The PDK used here is IHP SG13G2 with a modified .lib file: the timing, capacitance and power values were changed, while the .lef, .gds and wire RC files are unchanged. All results below are for the modified .lib, and differ from what the original PDK gives.

`src/rtl/seg7_capture.sv`:
```
// Samples a 7-segment pad bus, debounces it and decodes the displayed digit with step classification.
// Optional hex decode (A..F, modulo-16 stepping) is enabled by defining SEG7_CAPTURE_HEX_EN.
module seg7_capture #(
    parameter int unsigned STABLE_CYCLES = 4
) (
    input  logic       clk,
    input  logic       rst_n,
    input  logic [6:0] seg_in,
    output logic [3:0] digit,
    output logic       digit_valid,
    output logic       bad_pattern,
    output logic       new_digit,
    output logic       step_up,
    output logic       step_down,
    output logic       step_skip
);

`ifdef SEG7_CAPTURE_HEX_EN
    localparam int unsigned N_DIGITS = 16;
`else
    localparam int unsigned N_DIGITS = 10;
`endif
    localparam logic [3:0] MAX_DIGIT = 4'(N_DIGITS - 1);
    localparam logic [7:0] STABLE_CNT = 8'(STABLE_CYCLES);

    logic [6:0] r_sync1;
    logic [6:0] r_seg_s;
    logic [6:0] r_cand;
    logic [7:0] r_count;
    logic [6:0] r_acc;
    logic       r_hist_valid;
    logic [3:0] r_hist;

    logic       w_diff;
    logic [7:0] w_next_count;
    logic       w_stable;
    logic [4:0] w_dec;
    logic [3:0] w_hist_inc;
    logic [3:0] w_hist_dec;

    // Returns {legal, value}; blank and unknown patterns return legal=0.
    function automatic logic [4:0] f_decode(input logic [6:0] seg);
        case (seg)
            7'h3F:   return {1'b1, 4'd0};
            7'h06:   return {1'b1, 4'd1};
            7'h5B:   return {1'b1, 4'd2};
            7'h4F:   return {1'b1, 4'd3};
            7'h66:   return {1'b1, 4'd4};
            7'h6D:   return {1'b1, 4'd5};
            7'h7D:   return {1'b1, 4'd6};
            7'h07:   return {1'b1, 4'd7};
            7'h7F:   return {1'b1, 4'd8};
            7'h6F:   return {1'b1, 4'd9};
`ifdef SEG7_CAPTURE_HEX_EN
            7'h77:   return {1'b1, 4'd10};
            7'h7C:   return {1'b1, 4'd11};
            7'h39:   return {1'b1, 4'd12};
            7'h5E:   return {1'b1, 4'd13};
            7'h79:   return {1'b1, 4'd14};
            7'h71:   return {1'b1, 4'd15};
`endif
            default: return 5'd0;
        endcase
    endfunction

    assign w_diff       = (r_seg_s != r_cand);
    assign w_next_count = w_diff ? 8'd1 : ((r_count < STABLE_CNT) ? r_count + 8'd1 : r_count);
    // Fires once per candidate: the edge where the count first reaches the threshold.
    assign w_stable     = (w_next_count == STABLE_CNT) && (w_diff || (r_count != STABLE_CNT));
    assign w_dec        = f_decode(r_seg_s);
    assign w_hist_inc   = (r_hist == MAX_DIGIT) ? 4'd0 : r_hist + 4'd1;
    assign w_hist_dec   = (r_hist == 4'd0) ? MAX_DIGIT : r_hist - 4'd1;

    always_ff @(posedge clk or negedge rst_n) begin
        if (!rst_n) begin
            r_sync1      <= '0;
            r_seg_s      <= '0;
            r_cand       <= '0;
            r_count      <= '0;
            r_acc        <= '0;
            r_hist_valid <= 1'b0;
            r_hist       <= '0;
            digit        <= '0;
            digit_valid  <= 1'b0;
            bad_pattern  <= 1'b0;
            new_digit    <= 1'b0;
            step_up      <= 1'b0;
            step_down    <= 1'b0;
            step_skip    <= 1'b0;
        end else begin
            r_sync1   <= seg_in;
            r_seg_s   <= r_sync1;
            r_cand    <= r_seg_s;
            r_count   <= w_next_count;
            new_digit <= 1'b0;
            step_up   <= 1'b0;
            step_down <= 1'b0;
            step_skip <= 1'b0;
            if (w_stable && (r_seg_s != r_acc)) begin
                r_acc <= r_seg_s;
                if (r_seg_s == 7'h00) begin
                    digit_valid  <= 1'b0;
                    bad_pattern  <= 1'b0;
                    r_hist_valid <= 1'b0;
                end else if (w_dec[4]) begin
                    digit        <= w_dec[3:0];
                    digit_valid  <= 1'b1;
                    bad_pattern  <= 1'b0;
                    new_digit    <= 1'b1;
                    r_hist_valid <= 1'b1;
                    r_hist       <= w_dec[3:0];
                    if (r_hist_valid) begin
                        step_up   <= (w_dec[3:0] == w_hist_inc);
                        step_down <= (w_dec[3:0] == w_hist_dec);
                        step_skip <= (w_dec[3:0] != w_hist_inc) && (w_dec[3:0] != w_hist_dec);
                    end
                end else begin
                    digit_valid  <= 1'b0;
                    bad_pattern  <= 1'b1;
                    r_hist_valid <= 1'b0;
                end
            end
        end
    end

endmodule

```
`config.mk`:
```
export PLATFORM = ihp-sg13g2
export DESIGN_NAME = seg7_capture
export DESIGN_NICKNAME = d
export VERILOG_FILES = /design/src/rtl/seg7_capture.sv
export SDC_FILE = /design/constraint.sdc
export NUM_CORES = 1
export LEC_CHECK = 0
export BUFFER_PORTS_ARGS = -buffer_cell sg13g2_buf_2
export CAP_MARGIN = 20
export CORE_UTILIZATION = 51
export CTS_BUF_LIST = sg13g2_buf_4 sg13g2_buf_8
export DETAILED_ROUTE_END_ITERATION = 6
export GPL_TIMING_DRIVEN = 0
export HOLD_SLACK_MARGIN = 0.05
export LIB_FILES = /design/modified/sg13g2_stdcell_typ_1p20V_25C.lib
export PLACE_DENSITY = 0.72
export SETUP_SLACK_MARGIN = 0.5
export SYNTH_ARGS = -nofsm -noshare
export SYNTH_HDL_FRONTEND = slang
export SYNTH_SLANG_ARGS = --single-unit
export TNS_END_PERCENT = 30
```
`constraint.sdc`:
```
create_clock -name clk -period 1.96 [get_ports clk]
set_input_delay 0.196 -clock clk [delete_from_list [all_inputs] [get_ports clk]]
set_output_delay 0.196 -clock clk [all_outputs]
set_load 0.05 [all_outputs]
```
`ihp-sg13g2_excerpts/config.mk`:
```
# Excerpt of ihp-sg13g2/config.mk
# The design's config.mk overrides what is set with ?=.
export DONT_USE_CELLS += \
sg13g2_lgcp_1 \
sg13g2_sighold \
sg13g2_slgcp_1 \
sg13g2_dfrbp_2
export MIN_ROUTING_LAYER    ?= Metal2
export MAX_ROUTING_LAYER    ?= Metal5
```
`ihp-sg13g2_excerpts/tech.lef`:
```
# Excerpt of ihp-sg13g2/lef/sg13g2_tech.lef
LAYER Metal2
  TYPE ROUTING ;
  DIRECTION VERTICAL ;
  PITCH 0.48 ;
  WIDTH 0.20 ;
END Metal2
LAYER Metal3
  TYPE ROUTING ;
  DIRECTION HORIZONTAL ;
  PITCH 0.42 ;
  WIDTH 0.20 ;
END Metal3
LAYER Metal4
  TYPE ROUTING ;
  DIRECTION VERTICAL ;
  PITCH 0.48 ;
  WIDTH 0.20 ;
END Metal4
LAYER Metal5
  TYPE ROUTING ;
  DIRECTION HORIZONTAL ;
  PITCH 0.42 ;
  WIDTH 0.20 ;
END Metal5
# Excerpt of ihp-sg13g2/lef/sg13g2_stdcell.lef
SITE CoreSite
  CLASS CORE ;
  SIZE 0.48 BY 3.78 ;
END CoreSite
```
`ihp-sg13g2_excerpts/setRC.tcl`:
```
# Excerpt of ihp-sg13g2/setRC.tcl
# Resistance in kohm and capacitance in pF, per um of wire. Final timing uses extracted values instead.
set_layer_rc -layer Metal2 -resistance 2.53519E-03 -capacitance 1.69121E-04
set_layer_rc -layer Metal3 -resistance 1.54329E-03 -capacitance 1.82832E-04
set_layer_rc -layer Metal4 -resistance 6.31424E-04 -capacitance 1.66454E-04
set_layer_rc -layer Metal5 -resistance 6.84051E-04 -capacitance 8.57431E-05
set_wire_rc -signal -resistance 2.07259E-03 -capacitance 1.73072E-04
set_wire_rc -clock -resistance 2.48603E-03 -capacitance 1.44812E-04
```
`ihp-sg13g2_excerpts/modified/cells.lib`:
```
/* modified .lib: these are not the original PDK's values */
/* An excerpt, not the whole library; the values are the modified ones that the flow read. It holds,
   for a selection of cell families, the type with the most instances after synthesis (run 1). Some
   cells of the worst setup path after synthesis (run 1) are included. Some of that path's arcs have
   their delay table, with only the index points near the path's slews and loads. Where several
   tables fit an arc's edges, the slowest sets its delay; tables that set no delay on this path are
   left out. The other tables are samples, cut to their first index points. Other cells, attributes
   and tables are omitted. */
/* /design/modified/sg13g2_stdcell_typ_1p20V_25C.lib (modified) */
library (sg13g2_stdcell_typ_1p20V_25C) {
  delay_model : table_lookup;
  capacitive_load_unit (1,pf);
  leakage_power_unit : "1pW";
  time_unit : "1ns";
  voltage_unit : "1V";
  nom_voltage : 1.2;
  power_lut_template (POWER_7x7ds1) {
    variable_1 : input_transition_time;
    variable_2 : total_output_net_capacitance;
  }
  lu_table_template (TIMING_DELAY_7x7ds1) {
    variable_1 : input_net_transition;
    variable_2 : total_output_net_capacitance;
  }
  power_lut_template (passive_POWER_7x1ds1) {
    variable_1 : input_transition_time;
  }
  cell (sg13g2_a21oi_1) {
    area : 9.072;
    cell_leakage_power : 133.938;
    pin (Y) {
      direction : "output";
      function : "!((A1*A2)+B1)";
    }
    pin (A1) {
      direction : "input";
      capacitance : 0.00358656;
    }
    pin (A2) {
      direction : "input";
      capacitance : 0.00362889;
    }
    pin (B1) {
      direction : "input";
      capacitance : 0.00342517;
    }
  }
  cell (sg13g2_a221oi_1) {
    area : 14.5152;
    pin (Y) {
      direction : "output";
      function : "!((A1*A2)+(B1*B2)+C1)";
      timing () {
        related_pin : "C1";
        timing_sense : negative_unate;
        timing_type : combinational;
        when : "(!A1 * !A2 * B1 * !B2)";
        cell_rise (TIMING_DELAY_7x7ds1) {
          index_1 ("0.0186, 0.0966");
          index_2 ("0.001, 0.0234");
          values ( \
            "0.0900364, 0.33727", \
            "0.132065, 0.385066" \
          );
        }
      }
    }
    pin (A1) {
      direction : "input";
      capacitance : 0.00353019;
    }
    pin (A2) {
      direction : "input";
      capacitance : 0.00357294;
    }
    pin (B1) {
      direction : "input";
      capacitance : 0.00348019;
    }
    pin (B2) {
      direction : "input";
      capacitance : 0.0035945;
    }
    pin (C1) {
      direction : "input";
      capacitance : 0.00339852;
    }
  }
  cell (sg13g2_and2_1) {
    area : 9.072;
    cell_leakage_power : 145.867;
    pin (X) {
      direction : "output";
      function : "(A*B)";
      timing () {
        related_pin : "A";
        timing_sense : positive_unate;
        timing_type : combinational;
        cell_rise (TIMING_DELAY_7x7ds1) {
          index_1 ("0.0186, 0.0966, 0.174");
          index_2 ("0.001, 0.0234");
          values ( \
            "0.053701, 0.109416", \
            "0.0797746, 0.136278", \
            "0.0968849, 0.154058" \
          );
        }
      }
    }
    pin (A) {
      direction : "input";
      capacitance : 0.00350873;
    }
    pin (B) {
      direction : "input";
      capacitance : 0.00349985;
    }
  }
  cell (sg13g2_buf_8) {
    area : 23.5872;
    cell_leakage_power : 526.444;
    pin (X) {
      direction : "output";
      function : "A";
      timing () {
        related_pin : "A";
        timing_sense : positive_unate;
        timing_type : combinational;
        cell_rise (TIMING_DELAY_7x7ds1) {
          index_1 ("0.0186, 0.0966");
          index_2 ("0.001, 0.1872");
          values ( \
            "0.0541943, 0.12485", \
            "0.0908681, 0.162664" \
          );
        }
      }
    }
    pin (A) {
      direction : "input";
      capacitance : 0.0108785;
    }
  }
  cell (sg13g2_dfrbpq_1) {
    area : 48.9888;
    cell_leakage_power : 469.675;
    pin (Q) {
      direction : "output";
      function : "IQ";
      timing () {
        related_pin : "CLK";
        timing_sense : non_unate;
        timing_type : rising_edge;
        cell_rise (TIMING_DELAY_7x7ds1) {
          index_1 ("0.0186, 0.0966, 0.174");
          index_2 ("0.001, 0.0234, 0.039");
          values ( \
            "0.173506, 0.245927, 0.294008", \
            "0.21521, 0.288269, 0.336479", \
            "0.243703, 0.316628, 0.364825" \
          );
        }
      }
    }
    pin (CLK) {
      direction : "input";
      capacitance : 0.00393295;
      internal_power () {
        rise_power (passive_POWER_7x1ds1) {
          index_1 ("0.0186, 0.0966");
          values ( \
            "0.00938978, 0.00906142" \
          );
        }
      }
    }
    pin (D) {
      direction : "input";
      capacitance : 0.00201586;
    }
    pin (RESET_B) {
      direction : "input";
      capacitance : 0.00722306;
    }
    ff (IQ,IQN) {
      clear : "RESET_B'";
      clocked_on : "CLK";
      next_state : "D";
    }
  }
  cell (sg13g2_inv_1) {
    area : 5.4432;
    cell_leakage_power : 68.6735;
    pin (Y) {
      direction : "output";
      function : "!(A)";
      timing () {
        related_pin : "A";
        timing_sense : negative_unate;
        timing_type : combinational;
        cell_rise (TIMING_DELAY_7x7ds1) {
          index_1 ("0.0186, 0.0966");
          index_2 ("0.001, 0.0234, 0.039");
          values ( \
            "0.0168631, 0.0696155, 0.105072", \
            "0.0326634, 0.104451, 0.14132" \
          );
        }
      }
    }
    pin (A) {
      direction : "input";
      capacitance : 0.00355564;
    }
  }
  cell (sg13g2_mux2_1) {
    area : 18.144;
    cell_leakage_power : 165.047;
    pin (X) {
      direction : "output";
      function : "(!S*A0)+(S*A1)";
      timing () {
        related_pin : "A0";
        timing_sense : positive_unate;
        timing_type : combinational;
        cell_rise (TIMING_DELAY_7x7ds1) {
          index_1 ("0.0186, 0.0966, 0.174");
          index_2 ("0.001, 0.0234, 0.039");
          values ( \
            "0.0777625, 0.147273, 0.190965", \
            "0.112718, 0.182556, 0.226343", \
            "0.136505, 0.207222, 0.25115" \
          );
        }
      }
      internal_power () {
        related_pin : "S";
        rise_power (POWER_7x7ds1) {
          index_1 ("0.0186, 0.0966, 0.174");
          index_2 ("0.001, 0.0234");
          values ( \
            "0.00599067, 0.00624186", \
            "0.00593038, 0.00616884", \
            "0.00590979, 0.00610152" \
          );
        }
      }
    }
    pin (A0) {
      direction : "input";
      capacitance : 0.00266933;
    }
    pin (A1) {
      direction : "input";
      capacitance : 0.00276923;
    }
    pin (S) {
      direction : "input";
      capacitance : 0.0048483;
    }
  }
  cell (sg13g2_nand2_1) {
    area : 7.2576;
    cell_leakage_power : 64.184;
    pin (Y) {
      direction : "output";
      function : "!(A*B)";
    }
    pin (A) {
      direction : "input";
      capacitance : 0.0041846;
    }
    pin (B) {
      direction : "input";
      capacitance : 0.00431827;
    }
  }
  cell (sg13g2_nand4_1) {
    area : 10.8864;
    pin (Y) {
      direction : "output";
      function : "!(A*B*C*D)";
      timing () {
        related_pin : "D";
        timing_sense : negative_unate;
        timing_type : combinational;
        cell_fall (TIMING_DELAY_7x7ds1) {
          index_1 ("0.0186, 0.0966");
          index_2 ("0.001, 0.0234");
          values ( \
            "0.0837859, 0.263499", \
            "0.109882, 0.292885" \
          );
        }
      }
    }
    pin (A) {
      direction : "input";
      capacitance : 0.00416299;
    }
    pin (B) {
      direction : "input";
      capacitance : 0.00436499;
    }
    pin (C) {
      direction : "input";
      capacitance : 0.00439215;
    }
    pin (D) {
      direction : "input";
      capacitance : 0.00434904;
    }
  }
  cell (sg13g2_nor2b_1) {
    area : 9.072;
    cell_leakage_power : 118.535;
    pin (Y) {
      direction : "output";
      function : "!(A+!B_N)";
    }
    pin (A) {
      direction : "input";
      capacitance : 0.00377129;
    }
    pin (B_N) {
      direction : "input";
      capacitance : 0.00292305;
    }
  }
  cell (sg13g2_nor4_2) {
    area : 21.7728;
    pin (Y) {
      direction : "output";
      function : "!(A+B+C+D)";
      timing () {
        related_pin : "D";
        timing_sense : negative_unate;
        timing_type : combinational;
        cell_rise (TIMING_DELAY_7x7ds1) {
          index_1 ("0.0966, 0.174");
          index_2 ("0.001, 0.0468");
          values ( \
            "0.114229, 0.482501", \
            "0.137821, 0.518544" \
          );
        }
      }
    }
    pin (A) {
      direction : "input";
      capacitance : 0.00742896;
    }
    pin (B) {
      direction : "input";
      capacitance : 0.00737514;
    }
    pin (C) {
      direction : "input";
      capacitance : 0.00731696;
    }
    pin (D) {
      direction : "input";
      capacitance : 0.00713882;
    }
  }
  cell (sg13g2_o21ai_1) {
    area : 9.072;
    cell_leakage_power : 88.648;
    pin (Y) {
      direction : "output";
      function : "!((A1+A2)*B1)";
      timing () {
        related_pin : "A1";
        timing_sense : negative_unate;
        timing_type : combinational;
        cell_rise (TIMING_DELAY_7x7ds1) {
          index_1 ("0.0186, 0.0966, 0.174");
          index_2 ("0.001, 0.0234");
          values ( \
            "0.0868939, 0.290715", \
            "0.123953, 0.332842", \
            "0.148049, 0.368895" \
          );
        }
      }
    }
    pin (A1) {
      direction : "input";
      capacitance : 0.00411329;
    }
    pin (A2) {
      direction : "input";
      capacitance : 0.00407553;
    }
    pin (B1) {
      direction : "input";
      capacitance : 0.00391575;
    }
  }
  cell (sg13g2_or3_1) {
    area : 12.7008;
    pin (X) {
      direction : "output";
      function : "(A+B+C)";
      timing () {
        related_pin : "B";
        timing_sense : positive_unate;
        timing_type : combinational;
        cell_fall (TIMING_DELAY_7x7ds1) {
          index_1 ("0.0186, 0.0966, 0.174");
          index_2 ("0.001, 0.0234, 0.039");
          values ( \
            "0.190879, 0.30261, 0.35899", \
            "0.232845, 0.344975, 0.401963", \
            "0.263982, 0.378469, 0.435832" \
          );
        }
      }
    }
    pin (A) {
      direction : "input";
      capacitance : 0.0031909;
    }
    pin (B) {
      direction : "input";
      capacitance : 0.00310898;
    }
    pin (C) {
      direction : "input";
      capacitance : 0.00295579;
    }
  }
  cell (sg13g2_or4_1) {
    area : 14.5152;
    cell_leakage_power : 121.627;
    pin (X) {
      direction : "output";
      function : "(A+B+C+D)";
    }
    pin (A) {
      direction : "input";
      capacitance : 0.00318306;
    }
    pin (B) {
      direction : "input";
      capacitance : 0.00307149;
    }
    pin (C) {
      direction : "input";
      capacitance : 0.0030312;
    }
    pin (D) {
      direction : "input";
      capacitance : 0.00293022;
    }
  }
  cell (sg13g2_xnor2_1) {
    area : 14.5152;
    cell_leakage_power : 204.505;
    pin (Y) {
      direction : "output";
      function : "!(A^B)";
      timing () {
        related_pin : "A";
        timing_sense : positive_unate;
        timing_type : combinational;
        when : "B";
        cell_rise (TIMING_DELAY_7x7ds1) {
          index_1 ("0.0186, 0.0966");
          index_2 ("0.001, 0.0234");
          values ( \
            "0.0700078, 0.135267", \
            "0.0997536, 0.165958" \
          );
        }
      }
      internal_power () {
        related_pin : "B";
        rise_power (POWER_7x7ds1) {
          index_1 ("0.0186, 0.0966");
          index_2 ("0.001, 0.0234");
          values ( \
            "0.00707965, 0.00705022", \
            "0.00677955, 0.00691986" \
          );
        }
      }
    }
    pin (A) {
      direction : "input";
      capacitance : 0.00545314;
    }
    pin (B) {
      direction : "input";
      capacitance : 0.00493566;
    }
  }
}
```
# results with the modified .lib
# After elaboration in Yosys (flattened, before gate mapping)
# Index checks and enable logic that the tools add are counted.
[totals]
regBits = 46
input_bits = 9
output_inout_bits = 10
word_cells = 65
[op_classes]
add_sub_neg = 3
magnitude_cmp = 1
eq_ne = 19
mux = 22
bitwise = 1
reduce_logical = 7
[op_table]
columns = ["op", "n"]
rows = [
  ["$pmux 5 s10", 1],
  ["$eq 7x7->1 const B", 7],
  ["$mux 1", 17],
  ["$mux 8", 2],
  ["$eq 7x3->1 const B", 2],
  ["$ne 7x7->1", 2],
  ["$add 8x1->8 const B", 1],
  ["$eq 4x4->1", 2],
  ["$eq 8x3->1 const B", 1],
  ["$lt 8x3->1 const B", 1],
  ["$mux 4", 2],
  ["$ne 4x4->1", 2],
  ["$ne 8x3->1 const B", 1],
  ["$eq 7x6->1 const B", 1],
  ["$logic_not 7->1", 1],
  ["$add 4x1->4 const B", 1],
  ["$eq 4x4->1 const B", 1],
  ["$logic_not 4->1", 1],
  ["$sub 4x1->4 const B", 1],
  ["$logic_and 1x1->1", 3],
  ["$reduce_and 3->1", 1],
  ["$logic_or 1x1->1", 1],
  ["$not 1->1", 1],
]

# Logic depth before layout (Yosys ltp)
# Gate-level depths: netlist (run 1).
[logic_depth]
word_depth = 8
mapped_depth = 9
depth_no_buf = 6

# Worst setup path after synthesis (run 1)
# OpenSTA, ideal clock, no wires.
[synth_path]
path_kind = "flip-flop to flip-flop"
start = "register r_seg_s[4]"
end = "register step_skip"
setup_ns = 0.173
t_arrival_ns = 1.586
required_time_ns = 1.787
setup_slack_ns = 0.201
path_stages_with_launch = 9
n_path_buf = 2
synth_period_minus_slack_ns = 1.759
path_cell_list = "dfrbpq_1 -> buf_8 -> xnor2_1 -> nand4_1 -> nor4_2 -> nand3_1 -> buf_4 -> or3_1 -> a221oi_1"
[synth_between]
elab_chain_cells = 8
word_cells_on_any_way = 26
cone_classes = "eq/ne: 15; mux: 6; reduce/logical: 5"
[synth_rtl]
columns = ["element", "line_no", "source"]
rows = [
  ["from (decl)", "27", "logic [6:0] r_seg_s;"],
  ["from (signal assigned)", "92", "r_seg_s <= r_sync1;"],
  ["$eq 7x7->1 (tied with other cells)", "43", "case (seg)"],
  ["$pmux 5 s10", "43", ""],
  ["$ne 4x4->1", "115", "step_skip <= (w_dec[3:0] != w_hist_inc) && (w_dec[3:0] != w_hist_dec);"],
  ["$logic_and 1x1->1", "115", ""],
  ["$mux 1", "112", "if (r_hist_valid) begin"],
  ["$mux 1", "105", "end else if (w_dec[4]) begin"],
  ["$mux 1", "101", "if (r_seg_s == 7'h00) begin"],
  ["$mux 1 *", "99", "if (w_stable && (r_seg_s != r_acc)) begin"],
  ["to (signal assigned)", "115", ""],
  ["to (decl)", "15", "output logic step_skip"],
]
# Mark *: on every way between the ends. The rest lies on a longest branch, timed or not.
# A chain may end at the register's enable or synchronous reset.

# Worst setup path in the final report (run 1)
[layout_path]
start = "register r_seg_s[6]"
end = "register step_skip"
# Same word-level chain as after synthesis.

# The excerpt's cells in the synthesized netlist (run 1)
[synth_cell_usage]
columns = ["lib_cell", "n", "total_area_um2"]
rows = [
  ["dfrbpq_1", 46, 2253.5],
  ["xnor2_1", 14, 203.2],
  ["and2_1", 11, 99.8],
  ["o21ai_1", 11, 99.8],
  ["nand2_1", 11, 79.8],
  ["nor2b_1", 9, 81.6],
  ["mux2_1", 8, 145.2],
  ["nand4_1", 6, 65.3],
  ["a21oi_1", 5, 45.4],
  ["inv_1", 4, 21.8],
  ["buf_8", 3, 70.8],
  ["a221oi_1", 2, 29.0],
  ["nor4_2", 1, 21.8],
  ["or4_1", 1, 14.5],
  ["or3_1", 1, 12.7],
  ["types not in the excerpt (15)", 52, 562.4],
  ["total", 185, 3806.5],
]

# Cell delays on the worst setup path before layout (run 1)
# OpenSTA, ideal clock, no wires.
[synth_launch]
path_kind = "flip-flop to flip-flop"
launch_clk_at_ns = 0.0000
[synth_arcs]
columns = ["lib_cell", "pins", "edges", "input_slew_ns", "fanout", "load_cap_pF", "cell_delay_ns"]
rows = [
  ["dfrbpq_1", "CLK -> Q", "rise -> rise", 0.0000, 3, 0.0169, 0.2149],
  ["buf_8", "A -> X", "rise -> rise", 0.0868, 10, 0.0406, 0.1015],
  ["xnor2_1", "A -> Y", "rise -> rise", 0.0352, 1, 0.0045, 0.0866],
  ["nand4_1", "D -> Y", "rise -> fall", 0.0672, 1, 0.0069, 0.1479],
  ["nor4_2", "D -> Y", "fall -> rise", 0.1187, 10, 0.0363, 0.4078],
  ["nand3_1", "A -> Y", "rise -> fall", 0.4768, 1, 0.0045, 0.1612],
  ["buf_4", "A -> X", "fall -> fall", 0.1311, 7, 0.0299, 0.1276],
  ["or3_1", "B -> X", "fall -> fall", 0.0398, 1, 0.0033, 0.2138],
  ["a221oi_1", "C1 -> Y", "fall -> rise", 0.0620, 1, 0.0020, 0.1246],
]
[synth_capture]
t_arrival_ns = 1.5859
required_time_ns = 1.7867
setup_slack_ns = 0.2008

# results with the modified .lib
==> results of run 1 <==
==> cell usage in the layout (no fill, tap or decap), types with 2 or more instances in the layout <==
cell type      instances
a21o_1                 2
mux2_1                 8
nand3b_1               2
a221oi_1               2
nor4_2                 4
nand2b_1               2
buf_4                 17
nor3_2                 5
dfrbpq_1              41
nand3_1                6
buf_1                 40
inv_2                  2
xor2_1                 9
nor2_2                 2
dlygate4sd3_1          7
nand2_1               11
xnor2_1               14
buf_16                 3
nor2b_1                8
and2_1                11
a22oi_1                3
a21oi_1                3
buf_2                 25
nand4_1                6
dfrbpq_2               5
nor4_1                 2
inv_1                 10
nor3_1                 3
a21oi_2                2
buf_8                  4
o21ai_1               11
and4_1                 2
nor2_1                 6
==> final timing paths <==
check / from / to / slack (ns) / depth (start not counted)
min reg2reg: r_sync1[6] / r_seg_s[6] / 0.22 / 0
min in group asynchronous: rst_n / r_sync1[3] / 0.27 / 2
max reg2reg: r_seg_s[6] / step_skip / 0.21 / 10
max in group asynchronous: rst_n / r_sync1[6] / 0.73 / 5
max: r_seg_s[6] / step_skip / 0.21 / 10
min: r_sync1[6] / r_seg_s[6] / 0.22 / 0
==> cell type report <==
| type | instances | area (µm²) | area share |
|---|---|---|---|
| multi-input combinational | 128 | 1502 | 0.3040 |
| clock inverter | 7 | 38.10 | 0.007709 |
| timing repair buffer | 81 | 869.1 | 0.1758 |
| sequential | 46 | 2263 | 0.4578 |
| buffer | 6 | 108.9 | 0.02203 |
| inverter | 5 | 30.84 | 0.006241 |
| clock buffer | 9 | 130.6 | 0.02643 |
==> critical path, stage by stage (launching register included) <==
cell and delay, ns:
dfrbpq_1 0.25, buf_4 0.15, nand3_1 0.15, buf_1 0.13, buf_4 0.09, nand3b_1 0.13, o21ai_1 0.09, buf_2 0.13
xnor2_1 0.11, nor3_2 0.10, a221oi_1 0.24
==> per-layer routing <==
layer | track usage | vias up
Metal4 | 0.002908 | 2
Metal3 | 0.09380 | 78
Metal2 | 0.1952 | 766
Metal5 | 0 | -
Metal1 | - | 873
==> repair_timing <==
action,CTS,global route
hold buffers,7,0
resized for setup,34,6
pin swaps,19,9
setup buffers,28,10
endpoints found under the hold margin,7,0
endpoints found under the setup margin,25,25
==> report_power, final <==
part           total, mW  internal (mW)  switching [mW]
clock              0.402          0.137           0.265
sequential          1.09           1.08         0.00752
combinational      0.116         0.0490          0.0670
total               1.60           1.27           0.339
==> flip-flops by register name, indices dropped and copies added (netlist names) <==
name and flops:
r_count 8, r_acc 7, r_cand 7, r_seg_s 7, r_sync1 7, r_hist 4, bad_pattern 1, new_digit 1
r_hist_valid 1, step_down 1, step_skip 1, step_up 1
==> kinds of logic after synthesis <==
group / after synthesis
AOI/OAI and AO/OA: 23
xor gates and xnor gates: 23
buffers and inverters: 11
DFF: 46
muxes: 8
and+or+nand+nor: 74
==> stage by stage <==
step	util	setup WS, ns
4_1_cts	0.6739	0.3015
3_3_place_gp	0.5564	-0.07133
3_5_place_dp	0.5747	-0.1691
2_1_floorplan	-	0.2331
6_report	0.6917	0.2060
5_1_grt	0.6917	0.1005
==> reports/results.tsv, run 1 <==
metric	value	unit
worstPathRequired	2.02	ns
drt-total-wl	7165	µm
rsz0062_at_grt	true	
cts_tree	built	
antenna-diode-count	0	
drv_fanout	0	
nFillCells	315	
place_hpwl	4261	µm
wl_metal2	3994	µm
rows	22	
cts_buffers	9	
numPlacedInstances	221	
wl_per_cell	25.41	µm
dr.pass1.iters	4	
synth.largest_area_cell	dfrbpq_1	
setup_tns	0	ns
synth_area_per_cell	20.58	µm²
synthMuxAreaShare	0.03813	
peakVddDrop	1.828	mV
dieArea	0.01474	mm²
synth_flop_cell	dfrbpq_1	
wl_metal4	388	µm
arrival	1.82	ns
final-setup-viol-count	0	
relSlewSlack	0.8699	
num_vias	1719	
drcViolationCount	0	
status	complete, no violations	
syn2layout_area_growth	29.84	%
hold_violations	0	
yosysMostFrequentCell	dfrbpq_1	
skew	0.008005	ns
fin_cells	282	
synth_area	0.003807	mm²
total_power	1.605	mW
placed_cell_area	0.004106	mm²
io_buffers	18	
drive_gt1_frac	0.2482	
critPathCaptureType	flip-flop	
path_class	reg -> reg	
ys_seq_area_frac	0.5920	
synth_area_leaders	dfrbpq_1 59%, xnor2_1 5.3%, mux2_1 3.8%	
yosys_register_bits	46	
fin_crit	1.754	ns
synth_commonest_cells	46 x dfrbpq_1, 14 x xnor2_1, 11 x and2_1, 11 x nand2_1, 11 x o21ai_1	
start_util	0.5328	
ant_nets	0	
drt_iter0_drc	108	
hp-class	reg -> reg	
synth_fp_nets	194	
synth_cells	185	
root_buffer	buf_4	
gp_congestion	0.4732	
synth.distinct_cells	30	
clk_pin_slew	0.05	ns
worstMarginPinSlew	0.3262	ns
maxSlewViolCount	0	
gr-usage-all-layers	0.06982	
grt_first_pass_wirelength	11010	µm
yosys.area_share.xor_xnor	0.08771	
synth_comb_area_leader	simple AND/OR/NAND/NOR gates	
cts_buffer_depth	2	
grt_max_degree	9	
die_w	121.4	µm
gr-total-overflow	0	
fin_area	0.004942	mm²
fin_nets	286	
clock.fmax	0.5701	GHz
maxUsedRoutingLayer	Metal5	
synth_top_area_frac	0.5920	
timing.hold.ws	0.2219	ns
power.density	324.7	mW/mm²
maxCapViolCount	0	
viasPerCell	6.096	
wl_metal3	2781	µm
worstSetupStartpointType	flip-flop	
coreArea	0.007145	mm²
antenna_found_initial	0	
yosysWarnings	1	
fin_crit_sh	0.8949	
die_y	121.4	µm
io-pin-count	19	
grt_pass1_vias	1690	
leakage	136.4	nW
crit_fanout	8	
clock_latency	0.25	ns
clock-sinks	46	
h-tree-depth	3	
synth_compound_area_frac	0.06098	
nWellTaps	0	
yosys.area_share.simple	0.1849	
Note: power is estimated with default switching activity, not from simulation.
==> run 2, diff against run 1 <==
--- a/config.mk
+++ b/config.mk
@@ -7,13 +7,13 @@
 export LEC_CHECK = 0
 export BUFFER_PORTS_ARGS = -buffer_cell sg13g2_buf_2
 export CAP_MARGIN = 20
-export CORE_UTILIZATION = 51
+export CORE_UTILIZATION = 60
 export CTS_BUF_LIST = sg13g2_buf_4 sg13g2_buf_8
 export DETAILED_ROUTE_END_ITERATION = 6
 export GPL_TIMING_DRIVEN = 0
 export HOLD_SLACK_MARGIN = 0.05
 export LIB_FILES = /design/modified/sg13g2_stdcell_typ_1p20V_25C.lib
-export PLACE_DENSITY = 0.72
+export PLACE_DENSITY = 0.83
 export SETUP_SLACK_MARGIN = 0.5
 export SYNTH_ARGS = -nofsm -noshare
 export SYNTH_HDL_FRONTEND = slang
# results with the modified .lib
==> run 2 against run 1 <==
Net effect:
- critical endpoint is now r_hist[3]
- count of clock-buffer cells in the layout did not move
- global-route usage up 2.0 points
- register-to-register slack got worse by 0.07 ns
- die area shrank 11%
- non-clock buffer count shrank 2
- combinational power about the same
- worst setup slack lost 0.065 ns
- final area is 1.1% lower
- highest routed layer is now Metal4
- sequential share of layout area up 0.46 points
==> reports/results.tsv, run 2 (synthesized netlist as in run 1, its figures left out) <==
metric	value	unit	change
timing.hold.ws	0.2177	ns	-0.004208 ns
final_util	0.8167		+0.1249
grt_first_pass_wirelength	12380	µm	+13%
drv_fanout	0		unchanged
dieArea	0.01314	mm²	-11%
largest_register	r_count		
maxCapViolCount	0		unchanged
gr-usage-all-layers	0.08957		+0.01976
fin_nets	284		-0.70%
worstSetupStartpoint	r_seg_s[1]		
cts_tree	built		
antenna_found_initial	0		unchanged
gr-total-overflow	0		unchanged
layout_commonest_cell	buf_1		
fin_crit	1.819	ns	+0.06504 ns
drive_gt1_frac	0.2321		-0.01608
reg2reg_to	r_hist[3]		
final-setup-viol-count	0		unchanged
gp_congestion	0.4896		+3.5%
drt_iter0_drc	157		+45%
mostFrequentLayoutCells	44 x buf_1, 42 x dfrbpq_1, 20 x buf_2		
largest_register_ffs	8		unchanged
clk_pin_slew	0.06	ns	about the same
coreArea	0.005988	mm²	-16%
drcViolationCount	0		unchanged
cts_buffer_depth	2		unchanged
leakage	92.20	nW	-32%
maxSlewViolCount	0		unchanged
die_y	114.7	µm	-5.6%
ant_nets	0		unchanged
r2r_cells	9		-1
rsz0062_at_grt	true		
antenna-diode-count	0		unchanged
place_hpwl	4319	µm	+1.4%
clock.fmax	0.5497	GHz	-3.6%
root_buffer	buf_4		
hold_violations	0		unchanged
nWellTaps	0		unchanged
wl_per_cell	28.59	µm	+13%
die_w	114.7	µm	-5.6%
rows	20		-9.1%
status	complete, no violations		
crit-reg2reg-launch	r_seg_s[1]		
num_vias	1812		+5.4%
drt-total-wl	8004	µm	+12%
syn2layout_area_growth	28.46	%	
h-tree-depth	3		unchanged
relSlewSlack	0.8720		+0.002064
worstPathRequired	2.08	ns	+0.06 ns
crit_fanout	7		-1
grt_pass1_vias	1838		+8.8%
cts_buffers	9		unchanged
grt_max_degree	9		unchanged
io_buffers	18		unchanged
fin_crit_sh	0.9281		+0.03318
hp-class	reg -> reg		
skew	0.01293	ns	+0.004924 ns
crit_end	r_hist[3]		
clock-sinks	46		unchanged
arrival	1.94	ns	+0.12 ns
worstMarginPinSlew	0.3210	ns	-0.005176 ns
critPathCaptureType	flip-flop		
power.density	329.0	mW/mm²	+1.3%
io-pin-count	19		unchanged
viasPerCell	6.471		+6.2%
path_class	reg -> reg		
dr.pass1.iters	4		unchanged
clock_latency	0.25	ns	about the same
start_util	0.6358		+0.1030
worstSetupStartpointType	flip-flop		
peakVddDrop	3.307	mV	+81%
r2r_slack	0.14	ns	-0.07 ns
==> run 2: power by group <==
| group | internal (mW) | switching, mW |
|---|---|---|
| Clock | 0.137 | 0.267 |
| Combinational | 0.0475 | 0.0690 |
| Sequential | 1.08 | 0.00857 |
==> run 2: layout make-up <==
class / instances / area [µm²]
flip-flops and latches: 46 / 2261
clock inverters: 7 / 38.10
multi-input cells: 128 / 1504
inverters: 5 / 34.47
fillers: 193 / 1098
plain buffers: 6 / 108.9
repair buffers: 79 / 812.9
clock buffers: 9 / 130.6
==> run 2: through the flow <==
stage | std cells | setup TNS, ns | area (µm²) | total power, mW | setup WS, ns
final | 280 | 0 | 4890 | 1.609 | 0.1410
after global routing | 280 | 0 | 4890 | 1.651 | 0.05299
after CTS | 275 | 0 | 4839 | 1.594 | 0.2954
after detailed placement | 221 | -0.9014 | 4106 | 1.177 | -0.1951
after global placement | 203 | -0.03217 | 3975 | 1.167 | -0.02864
after floorplan | 185 | 0 | 3812 | 1.143 | 0.2331
==> run 2: per-layer routing <==
metal | track usage | wire, µm | vias to the layer above | part of all wire
Metal2 | 0.2372 | 4043 | 807 | 0.51
Metal3 | 0.1191 | 3000 | 134 | 0.37
Metal5 | 0 | 0 | - | 0
Metal1 | - | - | 871 | -
Metal4 | 0.01878 | 960 | 0 | 0.12
==> run 2: repair_timing <==
action,in CTS,in global routing
hold buffers,7,0
hold endpoints to repair,7,0
pin swaps,21,7
setup buffers,31,5
resized for setup,38,2
setup endpoints to repair,25,23
gates cloned,0,0
==> run 2: critical path, stage by stage, from the launching register on <==
cell and delay, ns:
dfrbpq_1 0.22, buf_2 0.09, buf_8 0.08, nor2b_2 0.19, a22oi_1 0.21, a21oi_2 0.19, a221oi_1 0.14, buf_2 0.14
nor2_2 0.23, mux2_1 0.22
==> run 2: how the worst min path moves through the flow <==
stage | slack (ns) | endpoint | from | depth (start not counted)
5_1_grt | 0.22 | r_seg_s[3] | r_sync1[3] | 0
3_3_place_gp | 0.21 | r_seg_s[0] | r_sync1[0] | 0
2_1_floorplan | 0.21 | r_seg_s[0] | r_sync1[0] | 0
3_5_place_dp | 0.21 | r_seg_s[4] | r_sync1[4] | 0
6_report | 0.22 | r_seg_s[3] | r_sync1[3] | 0
4_1_cts | 0.22 | r_seg_s[3] | r_sync1[3] | 0
